===== src/rtl/mmio_timer_responder.sv =====
// mmio_timer_responder: memory-mapped prescaled 32-bit timer on the CPU memory bus.
// Decodes a 32-byte window at BASE_ADDR and returns registered read data one cycle
// after the access, matching the synchronous read latency of the main memory block.
// Ports:
//   Clk      - rising-edge clock
//   reset_l  - asynchronous active-low reset
//   Address  - CPU byte address (word offset taken from [4:2])
//   Wr       - 1 = write, 0 = read
//   Datain   - write data
//   Dataout  - registered read data (0 when the previous access was not a window read)
//   Hit      - registered: previous access was a read inside the window
//   Irq      - registered interrupt request (MATCH & IE)
module mmio_timer_responder #(
    parameter logic [31:0] BASE_ADDR     = 32'h0000_0F00,
    parameter logic [31:0] RESET_COMPARE = 32'hFFFF_FFFF
) (
    input  logic        Clk,
    input  logic        reset_l,
    input  logic [31:0] Address,
    input  logic        Wr,
    input  logic [31:0] Datain,
    output logic [31:0] Dataout,
    output logic        Hit,
    output logic        Irq
);

    localparam int unsigned DW = 32;
    localparam int unsigned OW = 3;

    localparam logic [OW-1:0] OFF_CTRL     = OW'(0);
    localparam logic [OW-1:0] OFF_COUNT    = OW'(1);
    localparam logic [OW-1:0] OFF_COMPARE  = OW'(2);
    localparam logic [OW-1:0] OFF_STATUS   = OW'(3);
    localparam logic [OW-1:0] OFF_PRESCALE = OW'(4);

    // Architectural state
    logic          en_q, auto_q, ie_q, match_q;
    logic [DW-1:0] count_q, compare_q, prescale_q, pcnt_q;

    // Next-state values
    logic          en_d, auto_d, ie_d, match_d, irq_d;
    logic [DW-1:0] count_d, compare_d, prescale_d, pcnt_d;

    // Bus decode
    logic          in_win_c, wr_c, rd_c;
    logic [OW-1:0] offset_c;
    logic          wr_ctrl_c, wr_count_c, wr_compare_c, wr_status_c, wr_prescale_c;
    logic [DW-1:0] rdata_c;
    logic          tick_c, match_evt_c;
    logic          addr_unused_c;

    assign in_win_c = (Address[31:5] == BASE_ADDR[31:5]);
    assign offset_c = Address[4:2];
    assign wr_c     = in_win_c & Wr;
    assign rd_c     = in_win_c & ~Wr;

    // Byte-lane bits carry no meaning: every access is a full word.
    assign addr_unused_c = ^Address[1:0];

    assign wr_ctrl_c     = wr_c & (offset_c == OFF_CTRL);
    assign wr_count_c    = wr_c & (offset_c == OFF_COUNT);
    assign wr_compare_c  = wr_c & (offset_c == OFF_COMPARE);
    assign wr_status_c   = wr_c & (offset_c == OFF_STATUS);
    assign wr_prescale_c = wr_c & (offset_c == OFF_PRESCALE);

    // Prescaler tick and compare match use pre-edge register values.
    assign tick_c      = en_q & (pcnt_q == prescale_q);
    assign match_evt_c = tick_c & (count_q == compare_q);

    // Read mux over current (pre-update) register contents
    always_comb begin
        rdata_c = '0;
        case (offset_c)
            OFF_CTRL:     rdata_c = {29'b0, ie_q, auto_q, en_q};
            OFF_COUNT:    rdata_c = count_q;
            OFF_COMPARE:  rdata_c = compare_q;
            OFF_STATUS:   rdata_c = {31'b0, match_q};
            OFF_PRESCALE: rdata_c = prescale_q;
            default:      rdata_c = '0;
        endcase
    end

    // Next-state: timer events first, then bus writes so that writes take priority,
    // except that a match event beats a same-edge STATUS clear.
    always_comb begin
        en_d       = en_q;
        auto_d     = auto_q;
        ie_d       = ie_q;
        match_d    = match_q;
        count_d    = count_q;
        compare_d  = compare_q;
        prescale_d = prescale_q;
        pcnt_d     = pcnt_q;

        if (!en_q || tick_c) begin
            pcnt_d = '0;
        end else begin
            pcnt_d = pcnt_q + DW'(1);
        end
        if (wr_ctrl_c || wr_prescale_c) begin
            pcnt_d = '0;
        end

        if (tick_c) begin
            if (match_evt_c) begin
                if (auto_q) begin
                    count_d = '0;
                end else begin
                    en_d = 1'b0;
                end
            end else begin
                count_d = count_q + DW'(1);
            end
        end

        if (wr_ctrl_c) begin
            en_d   = Datain[0];
            auto_d = Datain[1];
            ie_d   = Datain[2];
        end
        if (wr_count_c) begin
            count_d = Datain;
        end
        if (wr_compare_c) begin
            compare_d = Datain;
        end
        if (wr_prescale_c) begin
            prescale_d = Datain;
        end

        if (wr_status_c && Datain[0]) begin
            match_d = 1'b0;
        end
        if (match_evt_c) begin
            match_d = 1'b1;
        end

        irq_d = match_d & ie_d;
    end

    // State and output registers
    always_ff @(posedge Clk or negedge reset_l) begin
        if (!reset_l) begin
            en_q       <= 1'b0;
            auto_q     <= 1'b0;
            ie_q       <= 1'b0;
            match_q    <= 1'b0;
            count_q    <= '0;
            compare_q  <= RESET_COMPARE;
            prescale_q <= '0;
            pcnt_q     <= '0;
            Dataout    <= '0;
            Hit        <= 1'b0;
            Irq        <= 1'b0;
        end else begin
            en_q       <= en_d;
            auto_q     <= auto_d;
            ie_q       <= ie_d;
            match_q    <= match_d;
            count_q    <= count_d;
            compare_q  <= compare_d;
            prescale_q <= prescale_d;
            pcnt_q     <= pcnt_d;
            Dataout    <= rd_c ? rdata_c : '0;
            Hit        <= rd_c;
            Irq        <= irq_d;
        end
    end

endmodule


===== config.mk =====
export PLATFORM = ihp-sg13g2
export DESIGN_NAME = mmio_timer_responder
export DESIGN_NICKNAME = d
export VERILOG_FILES = /design/src/rtl/mmio_timer_responder.sv
export SDC_FILE = /design/constraint.sdc
export NUM_CORES = 1
export LEC_CHECK = 0
export ABC_AREA = 1
export BUFFER_PORTS_ARGS = -buffer_cell sg13g2_buf_2
export CORE_MARGIN = 20
export CORE_UTILIZATION = 61
export CTS_BUF_LIST = sg13g2_buf_4 sg13g2_buf_8
export DETAILED_ROUTE_END_ITERATION = 8
export HOLD_SLACK_MARGIN = 0.12
export PLACE_DENSITY = 0.81
export SYNTH_ARGS = -nofsm -noshare
export SYNTH_HDL_FRONTEND = slang
export SYNTH_SLANG_ARGS = --single-unit

===== constraint.sdc =====
create_clock -name Clk -period 3.2 [get_ports Clk]
set_clock_uncertainty 0.2 [all_clocks]
set_input_delay 0.64 -clock Clk [delete_from_list [all_inputs] [get_ports Clk]]
set_output_delay 0.64 -clock Clk [all_outputs]
set_load 0.01 [all_outputs]

Word-level counts from Yosys, hierarchy flattened

Index checks and enable logic that the tools add are counted.

Multiplexer cells: 15
Bitwise gates (word level): 11
$add $sub $neg: 2
Reductions and logical operators: 10
Equal/unequal tests: 9

Operators with widths:

| cell                    | number |
|---|---|
| $mux W32                | 7 |
| $pmux W32 S5            | 1 |
| $add A32 B1 Y32 const B | 2 |
| $eq A32 B32 Y1          | 2 |
| $eq A27 B7 Y1 const B   | 1 |
| $and A1 B1 Y1           | 10 |
| $mux W1                 | 7 |
| $eq A3 B2 Y1 const B    | 2 |
| $reduce_bool A2 Y1      | 3 |
| $eq A3 B1 Y1 const B    | 1 |
| $eq A3 B3 Y1 const B    | 1 |
| $logic_not A3 Y1        | 1 |
| $ne A3 B3 Y1 const B    | 1 |
| $reduce_and A3 Y1       | 1 |
| $logic_or A1 B1 Y1      | 2 |
| $ne A2 B1 Y1 const B    | 1 |
| $reduce_and A2 Y1       | 1 |
| $logic_and A1 B1 Y1     | 1 |
| $logic_not A1 Y1        | 1 |
| $not A1 Y1              | 1 |

Bits of input ports: 67
Register bits after elaboration: 166
Output and inout port bits: 34

Longest topological paths before layout

Gate-level depths: netlist of the first run.

Depth after elaboration: 7
Gate-level depth with buffers: 21
Mapped depth without buffers: 20

Least setup slack after synthesis of the first run

Ideal clock, no wire load.

Path type: reg2reg
Start: register pcnt_q[0]
End: register pcnt_q[29]
Data arrival time: 2.139 ns
Path buffers: 1
Period minus slack after synthesis: 2.459 ns
Cell stages (with the launch flop): 22
Slack: 0.741 ns
Required time: 2.880 ns
Setup time: 0.120 ns
Cells stage by stage: dfrbpq_1 nand2_1 nor2_2 nand2_1 nor2_2 nand2_2 nor2_2 nand2_2 nor2b_2 nand2_2 nor2_2 nand3_1 nor3_2 nand4_1 nor3_2 nand4_1 buf_2 nor3_2 inv_1 nor3_1 nor2_1 nor2b_1

Longest elaborated chain between the ends: 5
Elaborated cells on any way between the ends: 6
Those cells by class: add/sub (1); eq/ne (1); mux (2); bitwise (1); reduce/logical (1)

Ends and longest elaborated chain:

| element                                                 | line | text |
|---|---|---|
| start: declaration                                      | 38   | `logic [DW-1:0] count_q, compare_q, prescale_q, pcnt_q;` |
| start signal: assignment                                | 163  | `pcnt_q <= pcnt_d;` |
| branches (longest 3 deep; another with $add A32 B1 Y32) | --   |  |
| $mux W32 *                                              | 95   | `if (!en_q \|\| tick_c) begin` |
| $mux W32 *                                              | 100  | `if (wr_ctrl_c \|\| wr_prescale_c) begin` |
| net pcnt_d[29]                                          | 42   | `logic [DW-1:0] count_d, compare_d, prescale_d, pcnt_d;` |

Mark *: on every way through the listed nets, which the timed path passes.
A chain may end at the register's enable or synchronous reset.

Worst setup path in the final report of the first run

Start: register count_q[1]
End: register count_q[31]

Longest elaborated chain between the ends: 5
Elaborated cells on any way between the ends: 8
Those cells by class: add/sub (1); eq/ne (2); mux (3); bitwise (1); reduce/logical (1)

Ends and longest elaborated chain:

| element                                                 | line | text |
|---|---|---|
| start: declaration                                      | 38   |  |
| start signal: assignment                                | 160  | `count_q <= count_d;` |
| branches (longest 5 deep; another with $add A32 B1 Y32) | --   |  |

Several ways; the timed one is not identified. The select of a mux whose other input is x is not followed.

==> results_dict.tcl, run 1 <==
set metrics [dict create \
    synth_mux_area_frac 0.0327 \
    first_global_vias 8890 \
    drv_slew 0 \
    detail_route.vias_per_cell 6.75 \
    area_growth_syn_to_layout_pct 13.0 \
    critical_path_class "register to register" \
    finalHoldViolCount 0 \
    start_util 0.632 \
    timing.critical_path.max_delay_family "simple AND/OR/NAND/NOR gates" \
    total_power_w 0.00467 \
    antenna_left 0 \
    fp.dieArea_um2 43300 \
    max_slew_margin 0.774 \
    route.detailed.drc 0 \
    floorplan.rows 43 \
    dp.final_hpwl_um 32100 \
    power.share.switching 0.152 \
    p_int_w 0.00396 \
    synth_comb_area_leader "simple AND/OR/NAND/NOR gates" \
    latest_clock_arrival_within_the_worst_skew_pair_ns 0.31 \
    yosys.cell_types.count 31 \
    cp_num_buf_inv 1 \
    violations "max-fanout violations" \
    status "finished, violations left" \
    power.share.clock 0.378 \
    synth_simple_gate_area_frac 0.286 \
    path_cells "nand2_2 > nor3_2 > nand4_1 > nor3_2 > nand4_1 > nor3_2 > nand4_1 > nor3_2 > nand4_1 > buf_4 > nor3_2 > nand3_1 > nand2b_1 > nand3_1 > a21oi_1" \
    n_tap_cell 0 \
    combPwrFrac 0.023 \
    post_cts.resized_instances 0 \
    floorplan.io_pins 101 \
    cts_made_buffers 49 \
    drt_first_pass_iters 5 \
    synth_compound_area_frac 0.101 \
    synth_xor_area_frac 0.0278 \
    tritoncts_clock_tree "done" \
    insertedDiodeCount 0 \
    clock-sinks 166 \
    die_y_um 208 \
    synth_common_cells "171 x nand2_1, 166 x dfrbpq_1, 148 x inv_1" \
    switching_power_summed_over_all_nets_w 0.000708 \
    cts.root.buffer_cell "buf_8" \
    all_layer_gr_usage 0.127 \
    post_drt_wl_per_cell_um 29.8 \
    synth_fp_nets 1246 \
    syn_area_per_cell_um2 14.6 \
    yosys.area.top_type_share 0.472 \
    setup-violations-final 0 \
    placedInstanceArea_um2 18100 \
    nFillCells 1302 \
    yosys-top-cells-area "dfrbpq_1 47%, nand2_1 7.2%, inv_1 4.7%, nor2_1 4.6%, o21ai_1 4.3%" \
    synthesis.yosys.warnings 1 \
    max_stage_delay_ns 0.28 \
    synth_flop_cell "dfrbpq_1" \
    post_synth_inst_count 1179 \
    numPortBuffers 98 \
    synth.cell_area_um2 17200 \
    synth_area_leader_cell "dfrbpq_1" \
    sequential_fraction_of_the_synthesis_area 0.472 \
    htree_levels 5 \
    clock_path_buffers 3 \
    final.min_clock_period_ns 2.94 \
    finalInstanceArea_um2 19500 \
    grt_setup_unrepaired "false" \
    design.final.nets 1428 \
    achievable-frequency_mhz 340 \
    grt_pass1_wl_um 61600 \
    max_fanout_violation_count 1 \
    place_congestion 0.623 \
    pwr-share-seq 0.599 \
    core_area_um2 27200 \
    layout_cell_share_with_drive_strength_beyond_1 0.126 \
    slowest_cell_on_crit_path "nand4_1" \
    timing.critical_path.from_type "register" \
    die_width_um 208 \
    worst_setup_hold_path_clk_slew_ns 0.03 \
    dr.first_iter.drc_count 561 \
    antenna_found_initial 0 \
    drv.max_cap_violation_count 0 \
    holdPathStages 2 \
    grt_start_max_net_pins 17 \
    synth.ff_latch_count 166 \
    fin_tns_setup_ns 0 \
    cpMostUsedCell "nor3_2" \
    post-route-util 0.715 \
    power.leakage_nw 591 \
    yosys.cell_count.top_type "nand2_1" \
    min-delay-path-class "register to register" \
    reg2regPathDepth 15 \
    critPathRequiredTime_ns 3.18 \
    final_min_period_over_clock_period 0.918 \
    critical_path.max_fanout 7 \
    timing.critical_path.depth 15 \
    route.vias.total 9220 \
    cellPowerDensity_nw_per_um2 240 \
    globalRouteOverflowTotal 0 \
    power.ir.vdd_worst_mv 3.09 \
    final_wirelength_um 40700 \
    arrival_ns 2.92 \
    cp-end-kind "register" \
    transition_time_at_the_pin_with_the_least_slew_margin_ns 0.566 \
]
## worst paths after layout
kind                                        endpoint                       from  slack, ns
max reg2reg                  count_q[31]$_DFFE_PN0P_     count_q[1]$_DFFE_PN0P_       0.26
max                          count_q[31]$_DFFE_PN0P_     count_q[1]$_DFFE_PN0P_       0.26
min in group asynchronous  compare_q[20]$_DFFE_PN1P_                    reset_l       0.37
min reg2reg                compare_q[11]$_DFFE_PN1P_  compare_q[11]$_DFFE_PN1P_       0.11
max in group asynchronous    count_q[18]$_DFFE_PN0P_                    reset_l       1.62
min                        compare_q[11]$_DFFE_PN1P_  compare_q[11]$_DFFE_PN1P_       0.11
## power groups by stage
stage	Clock [W]	Sequential (W)	Combinational (W)
3_3_place_gp	0	0.00282	0.000104
5_1_grt	0.00186	0.00280	0.000117
3_5_place_dp	0	0.00282	0.000106
6_report	0.00176	0.00280	0.000108
2_1_floorplan	0	0.00282	0.0000237
4_1_cts	0.00176	0.00280	0.000106
## what timing repair did
action	CTS	global route
hold buffers	7	0
setup buffers	0	1
endpoints found under the setup margin	0	6
hold endpoints to repair	7	0
## cell type report
type,instances,area [um2],share of cell area
sequential,166,8130,0.418
clock buffer,49,1160,0.0594
clock inverter,6,32.7,0.00168
multi-input combinational,807,7700,0.396
inverter,148,806,0.0414
timing repair buffer,189,1630,0.0836
## through the flow
stage	worst slack, ns	hold slack, ns	cells
6_report	0.261	0.114	1365
4_1_cts	0.302	0.121	1364
2_1_floorplan	0.741	0.0728	1179
3_3_place_gp	0.425	0.0899	1302
3_5_place_dp	0.322	0.101	1302
5_1_grt	0.00180	0.143	1365
## sequential cells by signal, summed over array words and instances, names as in the netlist
register,flops
Dataout,32
prescale_q,32
auto_q,1
ie_q,1
en_q,1
compare_q,32
pcnt_q,32
count_q,32
Irq,1
match_q,1
Hit,1
## cells in the final DEF, fill, tap and decap left out, types with 38 or more instances in the layout
cell type and n:
a22oi_1 55, buf_1 80, nor3_1 56, buf_8 49
nand3_1 52, a21oi_1 38, inv_1 154, dfrbpq_1 166
buf_2 101, nand2_1 171, o21ai_1 81, nor2_1 110
nand4_1 39
## worst reg2reg max path, stage delays in order, from the launching register on
cell and delay (ns):
dfrbpq_1 0.27, nand2_2 0.12, nor3_2 0.15, nand4_1 0.28, nor3_2 0.18, nand4_1 0.26, nor3_2 0.19, nand4_1 0.18
nor3_2 0.16, nand4_1 0.16, buf_4 0.12, nor3_2 0.18, nand3_1 0.14, nand2b_1 0.07, nand3_1 0.08, a21oi_1 0.08
## metal layers
metal,vias to the layer above,wire length (um),track usage
Metal1,4473,-,-
Metal2,4241,18700,0.300
Metal3,491,18800,0.209
Metal4,15,3110,0.00715
Metal5,-,114,0
## cells by family (layout without fill, tap and decap cells)
family | count (synthesis) | count (layout)
flops | 166 | 166
mux | 31 | 31
simple gates | 565 | 565
compound gates | 178 | 178
buf+inv | 206 | 392
xor+xnor | 33 | 33
No activity file was read; power rests on OpenSTA's default activity.
==> inputs of run 2 (changes only) <==
- GPL_TIMING_DRIVEN: default -> 0
==> run 2 against run 1 <==
  * The run still ends with max-fanout violations unresolved
  * Maximum frequency rose by 0.24%
  * Global-route usage rose by 1.4 points
  * Non-clock buffer count rose by 45
  * Die area did not move
  * Cell area rose by 2.6%
  * Combinational power rose by 10%
  * Wire length rose by 12%
  * Sequential power barely moved
  * First-iteration DRC count rose by 39%
  * Clock power barely moved
  * Sequential share of layout area fell by 1.1 points
  * Cell count rose by 3.3%
  * Critical path type unchanged
==> results_dict.tcl, run 2 (synthesized netlist as in run 1, its figures left out) <==
set metrics [dict create \
    final_wirelength_um 45400 \
    grt_start_max_net_pins 17 \
    final.min_clock_period_ns 2.93 \
    die_width_um 208 \
    status "finished, violations left" \
    cp-end-kind "register" \
    critical_path.max_fanout 8 \
    latest_clock_arrival_within_the_worst_skew_pair_ns 0.31 \
    post-route-util 0.733 \
    worst_setup_hold_path_clk_slew_ns 0.03 \
    total_power_w 0.00468 \
    htree_levels 5 \
    post_drt_wl_per_cell_um 32.2 \
    timing.critical_path.from_type "register" \
    setup-violations-final 0 \
    fin_tns_setup_ns 0 \
    grt_setup_unrepaired "false" \
    insertedDiodeCount 0 \
    fp.dieArea_um2 43300 \
    globalRouteOverflowTotal 0 \
    cellPowerDensity_nw_per_um2 234 \
    arrival_ns 2.92 \
    min-delay-path-class "register to register" \
    route.vias.total 9719 \
    cts_made_buffers 49 \
    hold_ws_ns 0.118 \
    max_fanout_violation_count 1 \
    final_min_period_over_clock_period 0.916 \
    start_util 0.632 \
    drv_slew 0 \
    route.detailed.drc 0 \
    critical_r2r_launch "count_q[0]$_DFFE_PN0P_" \
    antenna_found_initial 0 \
    power.leakage_nw 575 \
    first_global_vias 9341 \
    achievable-frequency_mhz 341 \
    clock_path_buffers 3 \
    design.final.nets 1473 \
    dp.final_hpwl_um 36300 \
    drv.max_cap_violation_count 0 \
    transition_time_at_the_pin_with_the_least_slew_margin_ns 0.516 \
    detail_route.vias_per_cell 6.89 \
    area_growth_syn_to_layout_pct 15.9 \
    finalHoldViolCount 0 \
    clock-sinks 166 \
    antenna_left 0 \
    r2r_slack_ns 0.27 \
    worstSetupStartpoint "count_q[0]$_DFFE_PN0P_" \
    critical_path_class "register to register" \
    nFillCells 1241 \
    grt_pass1_wl_um 67200 \
    max_slew_margin 0.794 \
    final_cell_mix "171 x nand2_1, 166 x dfrbpq_1, 154 x inv_1" \
    violations "max-fanout violations" \
    all_layer_gr_usage 0.141 \
    layout.cells.most_common "nand2_1" \
    groute.layer.metal3.usage 0.239 \
    cts.root.buffer_cell "buf_8" \
    n_tap_cell 0 \
    critPathRequiredTime_ns 3.18 \
    layout_cell_share_with_drive_strength_beyond_1 0.136 \
    power.ir.vdd_worst_mv 6.02 \
    tritoncts_clock_tree "done" \
    place_congestion 0.641 \
    numPortBuffers 98 \
    dr.first_iter.drc_count 777 \
    use_metal4 0.0122 \
    drt_first_pass_iters 5 \
    die_y_um 208 \
    min-delay-start "compare_q[24]$_DFFE_PN1P_" \
    core_area_um2 27200 \
    global_route.peak_usage_layer "Metal2" \
    groute.layer.metal2.usage 0.321 \
    floorplan.io_pins 101 \
    floorplan.rows 43 \
]
==> run 2: worst max-delay path: stages, from the launching register on <==
cell      delay (ns)
dfrbpq_1        0.19
buf_8           0.09
nand2_2         0.07
nor3_2          0.15
nand4_1         0.25
nor3_2          0.20
nand4_1         0.15
buf_2           0.12
nor3_2          0.13
nand4_1         0.24
nor3_2          0.16
nand4_1         0.15
buf_4           0.12
nor3_2          0.17
nand3_1         0.17
nand2b_1        0.07
nand3_1         0.09
a21oi_1         0.08
==> run 2: routing by layer <==
layer | vias up | wire length (um)
Metal5 | - | 224
Metal4 | 23 | 4600
Metal3 | 627 | 21500
Metal2 | 4501 | 19100
Metal1 | 4568 | -
==> run 2: stage by stage <==
| stage | instances | setup WS, ns | instance area, um2 |
|---|---|---|---|
| CTS | 1403 | 0.126 | 19900 |
| floorplan | 1179 | 0.741 | 17200 |
| detailed placement | 1341 | 0.152 | 18600 |
| global route | 1410 | 0.0506 | 20000 |
| global placement | 1277 | 0.124 | 18100 |
| finish | 1410 | 0.268 | 20000 |
==> run 2: report_power, final <==
| group | switching, W | internal (W) |
|---|---|---|
| combinational | 0.0000799 | 0.0000387 |
| sequential | 0.0000000000406 | 0.00280 |
| clock | 0.000632 | 0.00113 |
| total | 0.000712 | 0.00396 |
==> run 2: cell type report <==
class / instances / area (um2) / share of cell area
buffer: 58 / 577 / 0.0289
clock inverter: 6 / 32.7 / 0.00164
sequential: 166 / 8130 / 0.407
inverter: 148 / 806 / 0.0404
timing repair buffer: 176 / 1540 / 0.0770
multi-input combinational: 807 / 7720 / 0.387
clock buffer: 49 / 1160 / 0.0579
==> run 2: final timing paths <==
path                                             end  depth (start not counted)
min reg2reg                compare_q[24]$_DFFE_PN1P_                          2
min                        compare_q[24]$_DFFE_PN1P_                          2
max reg2reg                  count_q[31]$_DFFE_PN0P_                         17
max in group asynchronous      Dataout[17]$_DFF_PN0_                          6
min in group asynchronous  prescale_q[1]$_DFFE_PN0P_                          3
max                          count_q[31]$_DFFE_PN0P_                         17
==> run 2: repair_timing <==
action,4_1_cts,5_1_grt
gates resized for setup,0,3
endpoints found under the setup margin,0,15
endpoints found under the hold margin,7,0
hold buffers,7,0
setup buffers,0,7
==> inputs of run 3 (changes only) <==
- ABC_AREA: 1 -> default
- SETUP_SLACK_MARGIN: default -> 0.4
- SLEW_MARGIN: default -> 25
==> run 3 against run 2 <==
  * The run still ends with max-fanout violations unresolved
  * Clock power about the same
  * Die area is 1.1% lower
  * Cell area decreased by 1.9%
  * Critical endpoint is now compare_q[26]$_DFFE_PN1P_
==> results_dict.tcl, run 3 <==
set metrics [dict create \
    floorplan.rows 43 \
    power.ir.vdd_worst_mv 3.03 \
    path_cells "buf_2 > nor4_1 > nand2_1 > nor4_2 > nand2_2 > nor3_1 > buf_2 > buf_1 > buf_4 > buf_1 > nor2_1 > a21oi_1" \
    syn_area_per_cell_um2 16.3 \
    die_width_um 207 \
    critical_path.max_fanout 8 \
    slowest_cell_on_crit_path "nor4_2" \
    all_layer_gr_usage 0.125 \
    post-route-util 0.724 \
    final_wirelength_um 40100 \
    critPathRequiredTime_ns 3.19 \
    post_synth_inst_count 1040 \
    antenna_found_initial 0 \
    layout.cells.most_common "dfrbpq_1" \
    final_cell_mix "166 x dfrbpq_1, 155 x nor2_1, 124 x buf_2" \
    min-delay-start "compare_q[3]$_DFFE_PN1P_" \
    floorplan.io_pins 101 \
    fp.dieArea_um2 42800 \
    clock_path_buffers 3 \
    core_area_um2 27100 \
    critical_r2r_launch "count_q[24]$_DFFE_PN0P_" \
    cellPowerDensity_nw_per_um2 240 \
    synth.ff_latch_count 166 \
    transition_time_at_the_pin_with_the_least_slew_margin_ns 0.435 \
    hold_ws_ns 0.124 \
    die_y_um 207 \
    pwr-share-seq 0.593 \
    power.leakage_nw 592 \
    achievable-frequency_mhz 390 \
    post_drt_wl_per_cell_um 31.7 \
    drt_first_pass_iters 5 \
    p_int_w 0.00396 \
    cts_made_buffers 49 \
    dp.final_hpwl_um 31400 \
    n_tap_cell 0 \
    final_min_period_over_clock_period 0.801 \
    power.share.clock 0.376 \
    first_global_vias 8199 \
    dr.first_iter.drc_count 786 \
    post_cts.resized_instances 0 \
    insertedDiodeCount 0 \
    finalHoldViolCount 0 \
    grt_setup_unrepaired "false" \
    globalRouteOverflowTotal 0 \
    cp-end-kind "register" \
    worst_setup_hold_path_clk_slew_ns 0.03 \
    detail_route.vias_per_cell 6.79 \
    arrival_ns 2.55 \
    violations "max-fanout violations" \
    route.vias.total 8577 \
    yosys.area.top_type_share 0.479 \
    timing.critical_path.from_type "primary input" \
    min-delay-path-class "register to register" \
    yosys-top-cells-area "dfrbpq_1 48%, nor2_1 6.6%, xor2_1 6.5%, a21oi_1 4.3%, mux2_1 4.2%" \
    max_fanout_violation_count 1 \
    area_growth_syn_to_layout_pct 15.3 \
    total_power_w 0.00470 \
    latest_clock_arrival_within_the_worst_skew_pair_ns 0.32 \
    combPwrFrac 0.031 \
    final.min_clock_period_ns 2.56 \
    yosys.cell_count.top_type "dfrbpq_1" \
    wl_metal2_um 18900 \
    layout_cell_share_with_drive_strength_beyond_1 0.169 \
    place_congestion 0.530 \
    cts.root.buffer_cell "buf_8" \
    route.detailed.drc 0 \
    synthesis.yosys.warnings 1 \
    wl_metal3_um 17700 \
    numPortBuffers 95 \
    synth_fp_nets 1107 \
    antenna_left 0 \
    fin_tns_setup_ns 0 \
    grt_start_max_net_pins 17 \
    start_util 0.628 \
    max_stage_delay_ns 0.36 \
    layout_setup_ws_ns 0.638 \
    power.share.switching 0.157 \
    yosys.cell_types.count 33 \
    status "finished, violations left" \
    holdPathStages 2 \
    reg2regPathDepth 12 \
    worstSetupStartpoint "Address[13]" \
    max_slew_margin 0.827 \
    sequential_fraction_of_the_synthesis_area 0.479 \
    drv_slew 0 \
    pre_cts_setup_slack_ns 0.400 \
    switching_power_summed_over_all_nets_w 0.000736 \
    synth_common_cells "166 x dfrbpq_1, 155 x nor2_1, 80 x a21oi_1" \
    htree_levels 5 \
    tritoncts_clock_tree "done" \
    synth_area_leader_cell "dfrbpq_1" \
    design.final.nets 1327 \
    setup-violations-final 0 \
    synth_flop_cell "dfrbpq_1" \
    clock-sinks 166 \
    critical_path_class "primary input to register" \
    grt_pass1_wl_um 59600 \
    drv.max_cap_violation_count 0 \
    synth.cell_area_um2 17000 \
    detailroute.wirelength.metal4_um 3350 \
    route.top_layer_used "Metal5" \
]
## run 3: cell types whose count changed in the layout (fill, tap and decap cells not counted), sizes merged, moves of 42 or more
cell   change
o21ai     -47
xor2      +70
nand2    -122
buf       +45
nor3      -43
inv       -95
a21oi     +42
## run 3: worst paths after layout
kind                                               to  slack, ns
setup / recovery            compare_q[26]$_DFFE_PN1P_       0.64
hold / removal               compare_q[3]$_DFFE_PN1P_       0.12
setup reg to reg              count_q[13]$_DFFE_PN0P_       0.74
hold reg to reg              compare_q[3]$_DFFE_PN1P_       0.12
max in group asynchronous  prescale_q[18]$_DFFE_PN0P_       1.32
min in group asynchronous  prescale_q[24]$_DFFE_PN0P_       0.60
## run 3: stage by stage
| step | std cells | cell area, um2 |
|---|---|---|
| global route | 1264 | 19600 |
| finish | 1264 | 19600 |
| detailed placement | 1208 | 18400 |
| floorplan | 1040 | 17000 |
| global placement | 1135 | 17900 |
| CTS | 1264 | 19600 |
## run 3: power groups by stage
stage                     Clock [W]  Combinational (W)  Sequential, W
after global routing        0.00186           0.000156        0.00279
after floorplan                   0          0.0000483        0.00281
after CTS                   0.00176           0.000143        0.00279
final                       0.00177           0.000144        0.00279
after detailed placement          0           0.000142        0.00281
after global placement            0           0.000126        0.00282
## run 3: per-layer routing
layer,vias to the layer above,GRT usage
Metal1,4116,-
Metal2,3981,0.307
Metal3,462,0.194
Metal4,18,0.0102
Metal5,-,0
## run 3: final cells by class
type	count	area [um2]
Timing Repair Buffer	169	1410
Clock inverter	6	32.7
Inverter	53	288
Fill cell	1245	7480
Buffer	104	1110
Multi-Input combinational cell	717	7460
Sequential cell	166	8130
Clock buffer	49	1160
## run 3: logic make-up after synthesis
| logic type | count (synthesis) | synth area share |
|---|---|---|
| AOI/OAI and AO/OA | 179 | 0.103 |
| xor gates and xnor gates | 94 | 0.0803 |
| DFF | 166 | 0.479 |
| buffers and inverters | 157 | 0.0823 |
| and+or+nand+nor | 405 | 0.214 |
| muxes | 39 | 0.0416 |
## run 3: critical path, delay by kind of cell
family / cells / cell delay [ns]
buffers and inverters: 5 / 0.81
AND/OR/NAND/NOR: 6 / 1.03
AO/OA/AOI/OAI: 1 / 0.07
## run 3: timing repair
action | CTS | global route
setup buffers | 0 | 0
hold buffers | 1 | 0
endpoints found under the hold margin | 1 | 0
endpoints found under the setup margin | 0 | 0
